File: config.mk
export PLATFORM = asap7
export DESIGN_NAME = cmd_rsp_ctrl
export DESIGN_NICKNAME = d
export VERILOG_FILES = /design/src/rtl/sd_cmd_pkg.sv /design/src/rtl/crc7_serial.sv /design/src/rtl/cmd_rsp_ctrl.sv
export SDC_FILE = /design/constraint.sdc
export NUM_CORES = 1
export LEC_CHECK = 0
export BUFFER_PORTS_ARGS = -buffer_cell BUFx2_ASAP7_75t_R
export CELL_PAD_IN_SITES_DETAIL_PLACEMENT = 0
export CELL_PAD_IN_SITES_GLOBAL_PLACEMENT = 2
export CORE_ASPECT_RATIO = 1.1
export CORE_MARGIN = 1.2
export CORE_UTILIZATION = 39
export CORNER = BC
export CTS_CLUSTER_SIZE = 14
export DETAILED_ROUTE_END_ITERATION = 7
export PLACE_DENSITY = 0.87
export SKIP_CTS_REPAIR_TIMING = 1
export SYNTH_ARGS = -nofsm -noshare
export SYNTH_HDL_FRONTEND = slang
export SYNTH_SLANG_ARGS = --single-unit
File: constraint.sdc
# times in ps, capacitances in fF
create_clock -name clk -period 284 [get_ports clk]
set_input_delay 56.8 -clock clk [delete_from_list [all_inputs] [get_ports clk]]
set_output_delay 56.8 -clock clk [all_outputs]
set_load 1 [all_outputs]
File: src/rtl/sd_cmd_pkg.sv
// Shared definitions for the SD CMD-line blocks: controller state encoding,
// CRC7 polynomial and serial step, and the default response frame geometry.
package sd_cmd_pkg;

    typedef enum logic [2:0] {
        ST_IDLE       = 3'd0,
        ST_WAIT_START = 3'd1,
        ST_RECEIVE    = 3'd2,
        ST_DRAIN      = 3'd3,
        ST_CHECK      = 3'd4
    } rsp_state_t;

    // x^7 + x^3 + 1, MSB (x^6 term) is the feedback tap
    localparam logic [6:0] CRC7_POLY = 7'h09;

    localparam int WORD_W_DEF    = 8;
    localparam int RESP_BITS_DEF = 48;
    localparam int NCR_MAX_DEF   = 64;
    // trailing CRC7 + end bit, excluded from the CRC run
    localparam int CRC_TAIL_BITS = 8;
    // cycles the converter may lag after the last bit before the frame is dropped
    localparam int DRAIN_MAX     = 8;

    function automatic logic [6:0] crc7_step(input logic [6:0] crc, input logic din);
        logic fb;
        fb = crc[6] ^ din;
        return {crc[5:0], 1'b0} ^ (fb ? CRC7_POLY : 7'h00);
    endfunction

endpackage

File: src/rtl/crc7_serial.sv
// Bit-serial CRC7 accumulator, shared by the command transmitter and the
// response receiver. clear wins over en.
module crc7_serial
    import sd_cmd_pkg::*;
(
    input  logic       clk,
    input  logic       reset,
    input  logic       clear,
    input  logic       en,
    input  logic       din,
    output logic [6:0] crc
);

    logic [6:0] crc_q;
    logic [6:0] crc_d;

    // next CRC value: clear, advance one bit, or hold
    always_comb begin
        crc_d = crc_q;
        if (clear) begin
            crc_d = 7'h00;
        end else if (en) begin
            crc_d = crc7_step(crc_q, din);
        end
    end

    // CRC register
    always_ff @(posedge clk) begin
        if (reset) begin
            crc_q <= 7'h00;
        end else begin
            crc_q <= crc_d;
        end
    end

    assign crc = crc_q;

endmodule

File: src/rtl/cmd_rsp_ctrl.sv
// SD CMD-line response receiver. Waits for the start bit, clocks the frame
// through an external serial-to-parallel converter, assembles the words and
// validates framing and CRC7.
//
//   state      | meaning
//   -----------+------------------------------------------------------------
//   IDLE       | waiting for rx_start; results and sticky flags held
//   WAIT_START | watching cmd_in for the start bit, NCR_MAX-cycle timeout
//   RECEIVE    | converter enabled, one frame bit per cycle
//   DRAIN      | all bits sent, waiting up to DRAIN_MAX cycles for last words
//   CHECK      | one cycle: framing and CRC check, resp_valid if clean
module cmd_rsp_ctrl
    import sd_cmd_pkg::*;
#(
    parameter int WORD_W    = WORD_W_DEF,
    parameter int RESP_BITS = RESP_BITS_DEF,
    parameter int NCR_MAX   = NCR_MAX_DEF
) (
    input  logic                 clk,
    input  logic                 reset,
    input  logic                 rx_start,
    input  logic                 cmd_in,
    output logic                 sp_enable,
    output logic                 sp_reset,
    input  logic [WORD_W-1:0]    sp_data,
    input  logic                 sp_push,
    output logic [RESP_BITS-1:0] resp_data,
    output logic                 resp_valid,
    output logic                 timeout_err,
    output logic                 frame_err,
    output logic                 crc_err,
    output logic                 busy
);

    localparam int WORDS    = RESP_BITS / WORD_W;
    localparam int CRC_BITS = RESP_BITS - CRC_TAIL_BITS;
    localparam int BIT_W    = $clog2(RESP_BITS + 1);
    localparam int WRD_W    = $clog2(WORDS + 1);
    localparam int TMR_MAX  = (NCR_MAX > DRAIN_MAX) ? NCR_MAX : DRAIN_MAX;
    localparam int TMR_W    = $clog2(TMR_MAX);

    rsp_state_t           state_q, state_d;
    logic [BIT_W-1:0]     bit_cnt_q, bit_cnt_d;
    logic [WRD_W-1:0]     word_cnt_q, word_cnt_d;
    logic [TMR_W-1:0]     timer_q, timer_d;
    logic [RESP_BITS-1:0] resp_data_q, resp_data_d;
    logic                 resp_valid_q, resp_valid_d;
    logic                 timeout_err_q, timeout_err_d;
    logic                 frame_err_q, frame_err_d;
    logic                 crc_err_q, crc_err_d;

    logic                 crc_clear;
    logic                 crc_en;
    logic [6:0]           crc_val;
    logic                 bad_frame;
    logic                 bad_crc;

    crc7_serial u_crc (
        .clk   (clk),
        .reset (reset),
        .clear (crc_clear),
        .en    (crc_en),
        .din   (cmd_in),
        .crc   (crc_val)
    );

    // next-state, word assembly and converter control
    always_comb begin
        state_d       = state_q;
        bit_cnt_d     = bit_cnt_q;
        word_cnt_d    = word_cnt_q;
        timer_d       = timer_q;
        resp_data_d   = resp_data_q;
        resp_valid_d  = 1'b0;
        timeout_err_d = timeout_err_q;
        frame_err_d   = frame_err_q;
        crc_err_d     = crc_err_q;
        sp_enable     = 1'b0;
        sp_reset      = 1'b0;
        crc_clear     = 1'b0;
        bad_frame     = 1'b0;
        bad_crc       = 1'b0;

        // words beyond the frame length are dropped
        if (sp_push && (state_q == ST_RECEIVE || state_q == ST_DRAIN)
            && (word_cnt_q < WRD_W'(WORDS))) begin
            resp_data_d = {resp_data_q[RESP_BITS-WORD_W-1:0], sp_data};
            word_cnt_d  = word_cnt_q + 1'b1;
        end

        case (state_q)
            ST_IDLE: begin
                if (rx_start) begin
                    state_d       = ST_WAIT_START;
                    bit_cnt_d     = '0;
                    word_cnt_d    = '0;
                    timer_d       = TMR_W'(NCR_MAX - 1);
                    resp_data_d   = '0;
                    timeout_err_d = 1'b0;
                    frame_err_d   = 1'b0;
                    crc_err_d     = 1'b0;
                    crc_clear     = 1'b1;
                    sp_reset      = 1'b1;
                end
            end
            ST_WAIT_START: begin
                if (!cmd_in) begin
                    // start bit must reach the converter on this very edge
                    sp_enable = 1'b1;
                    bit_cnt_d = BIT_W'(1);
                    state_d   = ST_RECEIVE;
                end else if (timer_q == '0) begin
                    timeout_err_d = 1'b1;
                    state_d       = ST_IDLE;
                end else begin
                    timer_d = timer_q - 1'b1;
                end
            end
            ST_RECEIVE: begin
                if (bit_cnt_q < BIT_W'(RESP_BITS)) begin
                    sp_enable = 1'b1;
                    bit_cnt_d = bit_cnt_q + 1'b1;
                end else if (word_cnt_d == WRD_W'(WORDS)) begin
                    state_d = ST_CHECK;
                end else begin
                    timer_d = TMR_W'(DRAIN_MAX - 1);
                    state_d = ST_DRAIN;
                end
            end
            ST_DRAIN: begin
                if (word_cnt_d == WRD_W'(WORDS)) begin
                    state_d = ST_CHECK;
                end else if (timer_q == '0) begin
                    frame_err_d = 1'b1;
                    state_d     = ST_IDLE;
                end else begin
                    timer_d = timer_q - 1'b1;
                end
            end
            ST_CHECK: begin
                bad_frame    = resp_data_q[RESP_BITS-1] | resp_data_q[RESP_BITS-2]
                               | ~resp_data_q[0];
                bad_crc      = (crc_val != resp_data_q[7:1]);
                frame_err_d  = bad_frame;
                crc_err_d    = bad_crc;
                resp_valid_d = ~bad_frame & ~bad_crc;
                state_d      = ST_IDLE;
            end
            default: begin
                state_d = ST_IDLE;
            end
        endcase

        if (reset) begin
            sp_enable = 1'b0;
            sp_reset  = 1'b1;
        end
    end

    // bit_cnt is 0 throughout WAIT_START, so the start bit is CRC bit 0
    assign crc_en = sp_enable && (bit_cnt_q < BIT_W'(CRC_BITS));

    // state and datapath registers
    always_ff @(posedge clk) begin
        if (reset) begin
            state_q       <= ST_IDLE;
            bit_cnt_q     <= '0;
            word_cnt_q    <= '0;
            timer_q       <= '0;
            resp_data_q   <= '0;
            resp_valid_q  <= 1'b0;
            timeout_err_q <= 1'b0;
            frame_err_q   <= 1'b0;
            crc_err_q     <= 1'b0;
        end else begin
            state_q       <= state_d;
            bit_cnt_q     <= bit_cnt_d;
            word_cnt_q    <= word_cnt_d;
            timer_q       <= timer_d;
            resp_data_q   <= resp_data_d;
            resp_valid_q  <= resp_valid_d;
            timeout_err_q <= timeout_err_d;
            frame_err_q   <= frame_err_d;
            crc_err_q     <= crc_err_d;
        end
    end

    assign resp_data   = resp_data_q;
    assign resp_valid  = resp_valid_q;
    assign timeout_err = timeout_err_q;
    assign frame_err   = frame_err_q;
    assign crc_err     = crc_err_q;
    assign busy        = (state_q != ST_IDLE);

endmodule

# Yosys cells after proc, flatten, opt, wreduce, memory -nomap -nowiden
# Cells that the tools add are included.
[totals] wordCells=99 inputBits=13 output_inout_bits=55 ff_bits=77
[classes] n_reduce_logical=20 bitwise=9 eq_ne=15 n_lt_le_gt_ge=3 n_mux=39 add_sub_neg=3
[op_table] operator="48-bit 2-to-1 mux" count=3
[op_table] operator="6-bit 2-to-1 mux" count=9
[op_table] operator="3-bit 2-to-1 mux" count=9
[op_table] operator="6-bit case mux with 4 select lines" count=1
[op_table] operator="6-bit case mux with 3 select lines" count=1
[op_table] operator="2-bit inequality test (second input constant)" count=7
[op_table] operator="6-bit less-than comparator (second input constant)" count=2
[op_table] operator="3-bit case mux with 4 select lines" count=1
[op_table] operator="4-bit AND reduction" count=3
[op_table] operator="1-bit 2-to-1 mux" count=10
[op_table] operator="3-bit nonzero test" count=3
[op_table] operator="7-bit inequality test" count=1
[op_table] operator="7-bit bitwise XOR" count=1
[op_table] operator="6-bit by 1-bit adder with 6-bit output (second input constant)" count=1
[op_table] operator="3-bit by 2-bit equality test with 1-bit output (second input constant)" count=2
[op_table] operator="3-bit equality test (second input constant)" count=2
[op_table] operator="6-bit logical NOT" count=1
[op_table] operator="1-bit case mux with 2 select lines" count=3
[op_table] operator="6-bit AND reduction" count=1
[op_table] operator="6-bit by 1-bit subtractor with 6-bit output (second input constant)" count=1
[op_table] operator="4-bit 2-to-1 mux" count=1
[op_table] operator="2-bit by 1-bit inequality test with 1-bit output (second input constant)" count=2
[op_table] operator="1-bit inverter" count=4
[op_table] operator="2-bit AND reduction" count=2
[op_table] operator="13 further kinds" count=18

# Depth between registers and ports, before layout
# Gate-level depths: netlist (run 1).
[depth] ltp_word=9 depth_mapped=8 ltp_nobuf=5

# Modules after synthesis
# Synthesis (run 1) repeated with hierarchy kept, for this count alone.
[hier_totals] hier_cells=416 hier_area_um2=53.363
[by_module_without_submodules] mod="cmd_rsp_ctrl" n_inst=1 area_each_um2=48.756 seq_area_each_um2=20.412 cells_per_inst=381
[by_module_without_submodules] mod="crc7_serial" n_inst=1 area_each_um2=4.607 seq_area_each_um2=2.041 cells_per_inst=35

# Worst setup path before layout (run 1)
# No wires, ideal clock.
[synth_path] path_kind="input-to-output" start="input reset" end="output sp_reset" arrival_ps=136.8 setup_slack_ps=90.4 required_ps=227.2 cell_stages=4 n_path_buf=2 cell_sequence="BUFx2 > NOR2x1 > BUFx2 > INVx1"
[synth_via] elab_chain_len=1
[synth_lines] item="start: declaration" line_no="cmd_rsp_ctrl.sv:20" source="input logic reset,"
[synth_lines] item="1-bit 2-to-1 mux" line_no="cmd_rsp_ctrl.sv:154" source="if (reset) begin"
[synth_lines] item="end: declaration" line_no="cmd_rsp_ctrl.sv:24" source="output logic sp_reset,"
# Every way passes these cells.

# Worst setup path after layout (run 1)
[layout_path] start="register state_q[0]" end="output sp_reset"
[layout_via] elab_chain_len=3
[layout_lines] item="start: declaration" line_no="cmd_rsp_ctrl.sv:42" source="rsp_state_t state_q, state_d;"
[layout_lines] item="start signal: assignment" line_no="cmd_rsp_ctrl.sv:176" source="state_q <= state_d;"
[layout_lines] item="3-bit logical NOT" line_no="cmd_rsp_ctrl.sv:91" source="case (state_q)"
[layout_lines] item="1-bit 2-to-1 mux" line_no="cmd_rsp_ctrl.sv:91"
[layout_lines] item="1-bit 2-to-1 mux" line_no="cmd_rsp_ctrl.sv:154"
# Every way passes these cells.

==> out/metrics.cfg, run 1 <==
[status]
status = completed

[grt]
grt_max_degree = 65
grt_resource_usage_total_pct = 6.47
globalRouteOverflowTotal = 0
first_global_vias = 3326
first_pass_grt_wire_length_mm = 1.63

[power_and_ir_drop]
report.power.total_mw = 1.04
seqPwrFrac_pct = 48.0
share_clk_of_total_power_pct = 25.9
comb_power_share_pct = 26.1
vdd_drop_max_uv = 6130
internal_power_uw = 712
power.net_switching_uw = 327
powerDensity_nw_per_um2 = 17000
power.leakage_nw = 40.3
sw_frac_of_total_pct = 31.4

[floorplanning]
area_of_the_core_sq_um = 132
initial_core_util_pct = 40.5
io-pin-count = 68
placementRows = 44
die_h_um = 14.7
dieArea_sq_um = 199
chipWidth_um = 13.6

[clock_network]
clkTransAtPathRegs_ps = 20
htree_num_levels = 3
tritoncts_clock_tree = built
cts_root_buffer = BUFx4_ASAP7_75t_R
worstSkewPairLatency_ps = 48
clock-sinks = 77
clk_path_buf_depth = 2
tritoncts.num_buffers = 9

[synth]
synthesis.area_sq_um = 53.5
synthesis.nets = 435
synth_top_area_share_pct = 41.9
yosys-top-cells-area = DFFHQNx1_ASAP7_75t_R (42%), OA211x2_ASAP7_75t_R (14%), NAND2x1_ASAP7_75t_R (10%)
yosys_register_bits = 77
synth_area_leader_cell = DFFHQNx1_ASAP7_75t_R
postSynthCellCount = 422
yosys.cell_types.count = 33
postSynthAreaPerCell_sq_um = 0.127
synth_seq_area_share_pct = 41.9
synth.yosys.warnings = 1

[sta]
totalNegativeSetupSlack_ps = 0
report.final.setup_viol = 0
rsz0062_at_grt = false
fmaxAchievable_ghz = 3.70
finClkSkew_ps = 3.44
finalHoldViolations = 0
final_max_slew_violation_count = 0
worst_slew_margin_rel_pct = 70.8
min_period_ps = 270
layout_setup_ws_ps = 14.0
final_min_period_over_clock_period_pct = 95.1
tightestPinTransition_ps = 93.4

[place]
placer_s_final_routability_congestion_estimate = 0.538
pre_cts_slack_ps = 59.0
port_buffers = 67
dp.final_hpwl_um = 759
placedInstanceArea_sq_um = 59.5

[drt]
detail_route.wl_per_cell_um = 1.77
detail_route.drc_violations = 0
ant_nets = 0
vias = 3657
route.layer.m2.wl_um = 430
totalWireLength_mm = 1.01
avgViaCountPerCell = 6.38
drtIter0Drc = 138
wl_m4_um = 83
dr.pass1.iters = 4
wl_m3_um = 454

[finish]
final_area_sq_um = 61.1
drive_gt1_share_pct = 41.4
n_antenna_cell = 0
area.growth.synth_to_final_pct = 14.1
fin_nets = 494
finish.utilization_pct = 46.2
final_common_cell = INVx1_ASAP7_75t_R
nFillCells = 703
most-common-layout-cells = INVx1_ASAP7_75t_R (76), DFFHQNx1_ASAP7_75t_R (75), BUFx2_ASAP7_75t_R (68)

[critical_path]
startpoint_type = flop
critical_path.endpoint_type = output pin
crit_path_max_fanout = 10
critical_path_required_ps = 227
worst-endpoint-arrival_ps = 213
setup.worst_path.class = reg2out

[flow_run]
max_cap_viol_count = 0

[hold_path]
worst_hold_path_type = in2reg

==> power by group through the flow <==
stage	registers [mW]	clock network, mW	logic (mW)
2_1_floorplan	0.508	0	0.236
3_3_place_gp	0.514	0	0.271
3_5_place_dp	0.515	0	0.272
4_1_cts	0.499	0.273	0.273
5_1_grt	0.501	0.287	0.285
6_report	0.499	0.269	0.271
==> per-layer routing <==
metal  GRT usage (%)  vias up  part of all wire [%]
M1                 -     1527                     -
M4              2.55       44                   8.2
M2              15.1     1915                    42
M7                 0        -                     0
M3              11.4      171                    45
M6                 0        0                     0
M5              2.82        0                   4.3
==> synthesized netlist by cell type (all sizes together) <==
master	instances
INV	78
DFFHQN	77
NAND2	64
OA211	63
BUF	25
OR2	14
NOR2	11
XNOR2	10
AND2	9
OA21	9
OR3	9
AND3	8
OR4	8
AND4	6
AO21	6
AOI21	5
AND5	3
AO32	3
AO222	2
AOI211	2
AOI221	2
OR5	2
AO221	1
AO22	1
NAND3	1
OA31	1
OAI21	1
OAI22	1
==> state kept, by name, summed over array words and instances (netlist names) <==
name / cells
resp_data: 48
u_crc.crc: 7
bit_cnt_q: 6
timer_q: 6
state_q: 3
word_cnt_q: 3
crc_err: 1
frame_err: 1
resp_valid: 1
timeout_err: 1
==> final cells by class <==
type	instances	area, sq um	area share (%)
clock buffers	11	1.22	2.00
clock inverters	4	0.394	0.644
inverters	78	3.47	5.68
multi-input cells	242	25.4	41.6
flip-flops and latches	77	22.5	36.8
well taps	88	2.57	4.20
repair buffers	73	5.53	9.04
==> worst max-delay path: stages, from the launching register on <==
cell and delay, ps:
DFFHQNx2_ASAP7_75t_R 59, NAND2x1_ASAP7_75t_R 29, NOR2x1_ASAP7_75t_R 19, NOR2x1_ASAP7_75t_R 25, INVx1_ASAP7_75t_R 15, BUFx2_ASAP7_75t_R 17
==> metrics by stage <==
stage	hold slack [ps]	std cells
final	26.4	573
after global routing	23.3	573
after CTS	25.4	573
after detailed placement	41.1	558
after global placement	40.8	558
after floorplan	39.0	422
==> cells by family after synthesis <==
kind of cell	after synthesis	share of synthesized area [%]
AO/OA/AOI/OAI	97	21.7
flip-flops	77	41.9
buffers and inverters	103	10.6
AND/OR/NAND/NOR	135	22.8
XOR/XNOR	10	3.00
==> final timing paths <==
path	slack, ps	endpoint	from	cells past startpoint
setup reg to reg	70	u_crc.crc[3]	state_q[2]	5
hold reg to reg	41	frame_err	frame_err	1
setup / recovery	14	sp_reset	state_q[0]	5
hold / removal	26	resp_data[7]	sp_data[7]	2
Power figures use the tool's default switching activity.
==> run 2: changes to the inputs <==
--- a/config.mk
+++ b/config.mk
@@ -10,11 +10,11 @@
 export CELL_PAD_IN_SITES_GLOBAL_PLACEMENT = 2
 export CORE_ASPECT_RATIO = 1.1
 export CORE_MARGIN = 1.2
-export CORE_UTILIZATION = 39
+export CORE_UTILIZATION = 37
 export CORNER = BC
 export CTS_CLUSTER_SIZE = 14
 export DETAILED_ROUTE_END_ITERATION = 7
-export PLACE_DENSITY = 0.87
+export PLACE_DENSITY = 0.83
 export SKIP_CTS_REPAIR_TIMING = 1
 export SYNTH_ARGS = -nofsm -noshare
 export SYNTH_HDL_FRONTEND = slang
==> constraint.sdc (replaced) <==
# times in ps, capacitances in fF
create_clock -name clk -period 290 [get_ports clk]
set_input_delay 58 -clock clk [delete_from_list [all_inputs] [get_ports clk]]
set_output_delay 58 -clock clk [all_outputs]
set_load 1 [all_outputs]
==> run 2 against run 1 <==
Final cell count up 1.2%. Hold slack better by 0.53 ps. Count of clock-buffer cells in the layout unchanged. Total power up 4.1%. Global-route usage down 0.21 points. Register-to-register slack worse by 5 ps. Core utilization down 2.3 points. Critical path depth unchanged. Critical path type unchanged. Clock power up 22%. Die area up 4.5%.
==> out/metrics.cfg, run 2 (synthesized netlist as in run 1, its figures left out) <==
[status]
status = completed

[critical_path]
setup.worst_path.class = reg2out
startpoint_type = flop
worst-endpoint-arrival_ps = 218
critical_path.endpoint_type = output pin
critical_path_required_ps = 232
reg2reg_to = timer_q[0]
reg2reg_depth = 6
r2r-start = state_q[1]
crit_path_max_fanout = 15
rrSetupSlack_ps = 65

[drt]
wl_m4_um = 61
vias = 3735
drtIter0Drc = 145
route.layer.m2.wl_um = 443
dr.pass1.iters = 3
detail_route.drc_violations = 0
wl_m3_um = 484
avgViaCountPerCell = 6.44
ant_nets = 0
totalWireLength_mm = 1.03
detail_route.wl_per_cell_um = 1.78

[place]
dp.final_hpwl_um = 778
placer_s_final_routability_congestion_estimate = 0.535
port_buffers = 67
placedInstanceArea_sq_um = 59.8

[finish]
fin_nets = 496
nFillCells = 764
area_used_by_multi_input_combinational_logic_sq_um = 25.5
n_antenna_cell = 0
flip_flop_count_of_the_largest_register_after_layout = 48
drive_gt1_share_pct = 41.8
register_area_sq_um = 22.5
area.growth.synth_to_final_pct = 16.3
final_area_sq_um = 62.2
most-common-layout-cells = INVx1_ASAP7_75t_R (76), DFFHQNx1_ASAP7_75t_R (76), BUFx2_ASAP7_75t_R (67)

[sta]
worst_slew_margin_rel_pct = 73.2
final_max_slew_violation_count = 0
finalHoldViolations = 0
fmaxAchievable_ghz = 3.62
finClkSkew_ps = 3.07
totalNegativeSetupSlack_ps = 0
tightestPinTransition_ps = 85.7
report.final.setup_viol = 0
rsz0062_at_grt = false
final_min_period_over_clock_period_pct = 95.2
min_period_ps = 276

[clock_network]
tritoncts.num_buffers = 9
clk_path_buf_depth = 2
cts_root_buffer = BUFx4_ASAP7_75t_R
tritoncts_clock_tree = built
worstSkewPairLatency_ps = 48
clkTransAtPathRegs_ps = 21
clock-sinks = 77
htree_num_levels = 3

[floorplanning]
initial_core_util_pct = 37.8
io-pin-count = 68
die_h_um = 15.0
placementRows = 46
area_of_the_core_sq_um = 142
dieArea_sq_um = 208
chipWidth_um = 13.9

[grt]
grt_resource_usage_total_pct = 6.26
grt_max_degree = 46
globalRouteOverflowTotal = 0
first_global_vias = 3513
first_pass_grt_wire_length_mm = 1.67

[power_and_ir_drop]
power.leakage_nw = 41.1
report.power.total_mw = 1.08
vdd_drop_max_uv = 3450
powerDensity_nw_per_um2 = 17400

[hold_path]
worst_hold_path.num_cells = 2
worst_hold_path_type = in2reg
min_from = sp_data[5]
min_to = resp_data[5]

[flow_run]
max_cap_viol_count = 0

## run 2: cell count changes in the layout (fill, tap and decap cells not counted), sizes merged
cell	before	now
BUF	84	86
CKINVDC	0	1
## run 2: worst max-delay path, cell delays in order (launching register included)
cell and delay, ps:
DFFHQNx2_ASAP7_75t_R 58, NAND2x1_ASAP7_75t_R 31, NOR2x1_ASAP7_75t_R 23, NOR2x2_ASAP7_75t_R 24, INVx1_ASAP7_75t_R 14, BUFx2_ASAP7_75t_R 17
## run 2: where the power goes
part           switching [mW]  internal, mW
clock                   0.168         0.159
combinational           0.137         0.132
sequential             0.0329         0.453
total                   0.338         0.744
## run 2: final cells by class
cell class	count	share of cell area, %
Clock buffer	11	2.55
Sequential cell	77	36.1
Inverter	78	5.58
Clock inverter	5	1.24
Multi-Input combinational cell	242	41.0
Tap cell	92	4.31
Timing Repair Buffer	75	9.25
## run 2: worst max path at each step
stage / slack [ps] / from / depth (start not counted) / endpoint
finish: 14 / state_q[2] / 5 / sp_reset
global route: 2 / state_q[2] / 5 / sp_reset
CTS: -7 / state_q[2] / 5 / sp_reset
detailed placement: 50 / state_q[2] / 5 / sp_reset
global placement: 53 / state_q[2] / 5 / sp_reset
floorplan: 94 / reset / 4 / sp_reset
## run 2: per-stage QoR
| stage | utilization, % | worst slack (ps) | hold slack [ps] | std cells |
|---|---|---|---|---|
| final | 44.0 | 13.8 | 26.9 | 580 |
| after CTS | 43.9 | -6.95 | 25.5 | 580 |
| after global routing | 44.0 | 1.58 | 24.2 | 580 |
| after floorplan | - | 94.0 | 39.0 | 422 |
| after global placement | 42.3 | 53.5 | 40.5 | 564 |
| after detailed placement | 42.3 | 49.5 | 40.8 | 564 |
## run 2: layer usage
layer | part of all wire (%) | GRT usage, %
M7 | 0 | 0
M6 | 0 | 0
M5 | 4.1 | 2.83
M4 | 5.9 | 2.04
M3 | 47 | 11.9
M2 | 43 | 13.9
==> run 3: changes to the inputs <==
--- a/config.mk
+++ b/config.mk
@@ -8,7 +8,7 @@
 export BUFFER_PORTS_ARGS = -buffer_cell BUFx2_ASAP7_75t_R
 export CELL_PAD_IN_SITES_DETAIL_PLACEMENT = 0
 export CELL_PAD_IN_SITES_GLOBAL_PLACEMENT = 2
-export CORE_ASPECT_RATIO = 1.1
+export CORE_ASPECT_RATIO = 0.9
 export CORE_MARGIN = 1.2
 export CORE_UTILIZATION = 37
 export CORNER = BC
==> run 3 against run 2 <==
Register-to-register slack lost 11 ps. Sequential power grew 0.8%. Combinational power shrank 2%. Clock power shrank 9.2%. Critical path type unchanged. Non-clock buffer count shrank 3. Routed wire length shrank 1.4%. Core utilization shrank 0.31 points. Die area is essentially flat. Critical endpoint unchanged.
==> out/metrics.cfg, run 3 (synthesized netlist as in run 1, its figures left out) <==
[status]
status = completed

[hold_path]
min_from = sp_data[0]
worst_hold_path_type = in2reg

[finish]
area.growth.synth_to_final_pct = 14.1
drive_gt1_share_pct = 41.0
fin_nets = 493
most-common-layout-cells = DFFHQNx1_ASAP7_75t_R (77), INVx1_ASAP7_75t_R (76), BUFx2_ASAP7_75t_R (68)
final_common_cell = DFFHQNx1_ASAP7_75t_R
n_antenna_cell = 0
flip_flop_count_of_the_largest_register_after_layout = 48
post_layout_nonfiller_instances = 567
final_area_sq_um = 61.1

[floorplanning]
initial_core_util_pct = 38.3
placementRows = 41
dieArea_sq_um = 208
die_h_um = 13.8
io-pin-count = 68
area_of_the_core_sq_um = 140
chipWidth_um = 15.1

[sta]
min_period_ps = 276
rsz0062_at_grt = false
final_max_slew_violation_count = 0
worst_slew_margin_rel_pct = 69.3
report.final.setup_viol = 0
totalNegativeSetupSlack_ps = 0
final_min_period_over_clock_period_pct = 95.1
layout_setup_ws_ps = 14.2
finalHoldViolations = 0
tightestPinTransition_ps = 98.4
finClkSkew_ps = 3.12
fmaxAchievable_ghz = 3.63

[clock_network]
clkTransAtPathRegs_ps = 19
tritoncts_clock_tree = built
clk_path_buf_depth = 2
tritoncts.num_buffers = 9
clock-sinks = 77
cts_root_buffer = BUFx4_ASAP7_75t_R
htree_num_levels = 3
worstSkewPairLatency_ps = 47

[grt]
first_pass_grt_wire_length_mm = 1.65
globalRouteOverflowTotal = 0
grt_max_degree = 68
grt_resource_usage_total_pct = 6.09
first_global_vias = 3430

[place]
dp.final_hpwl_um = 746
placedCellCount = 551
port_buffers = 67
placedInstanceArea_sq_um = 59.1
placer_s_final_routability_congestion_estimate = 0.529
pre_cts_slack_ps = 58.4

[critical_path]
worst-endpoint-arrival_ps = 218
startpoint_type = flop
critical_path_required_ps = 232
setup.worst_path.class = reg2out
setup.worst_path.start = state_q[0]
crit_path_max_fanout = 14
r2r-start = state_q[0]
critical_path.endpoint_type = output pin

[flow_run]
max_cap_viol_count = 0

[power_and_ir_drop]
powerDensity_nw_per_um2 = 17200
vdd_drop_max_uv = 4780
power.leakage_nw = 40.3

[drt]
dr.pass1.iters = 4
ant_nets = 0
detail_route.wl_per_cell_um = 1.79
avgViaCountPerCell = 6.40
vias = 3630
detail_route.drc_violations = 0
drtIter0Drc = 68
totalWireLength_mm = 1.02

run 3: cell types whose count changed in the layout (fill, tap and decap cells not counted), sizes merged:
cell     before  now
BUF          86   85
CKINVDC       1    0
INV          82   81
run 3: power breakdown:
part / internal [mW] / switching [mW] / leakage [nW]
sequential: 0.454 / 0.0358 / 12.6
combinational: 0.131 / 0.133 / 26.1
clock: 0.148 / 0.149 / 1.59
run 3: layout make-up:
cell class,count,area [sq um]
Clock buffer,13,1.66
Fill cell,759,78.8
Inverter,78,3.47
Multi-Input combinational cell,242,25.4
Sequential cell,77,22.5
Tap cell,82,2.39
Timing Repair Buffer,72,5.38
Clock inverter,3,0.292
run 3: layer usage:
metal  GRT usage, %  wire, um
M2             14.9       460
M3             10.1       427
M4             2.41        79
M5             2.90        50
M6                0         0
M7                0         0
run 3: worst paths after layout:
path | to | slack (ps) | cells past startpoint
worst max-delay path | sp_reset | 14 | 5
worst min-delay path | resp_data[0] | 29 | 2
worst max register to register | resp_data[38] | 54 | 5
worst min register to register | frame_err | 41 | 1
run 3: metrics by stage:
| stage | util [%] | power [mW] | hold slack (ps) |
|---|---|---|---|
| floorplan | - | 0.728 | 39.0 |
| global placement | 42.3 | 0.768 | 40.6 |
| detailed placement | 42.3 | 0.769 | 40.7 |
| CTS | 43.7 | 1.06 | 27.3 |
| global route | 43.7 | 1.08 | 25.4 |
| finish | 43.7 | 1.05 | 28.9 |
run 3: critical path, cell delays in order, from the launching register on:
cell,delay (ps)
DFFHQNx1_ASAP7_75t_R,70
NAND2x1_ASAP7_75t_R,38
NOR2x1_ASAP7_75t_R,20
NOR2x1_ASAP7_75t_R,12
INVx1_ASAP7_75t_R,12
BUFx2_ASAP7_75t_R,17
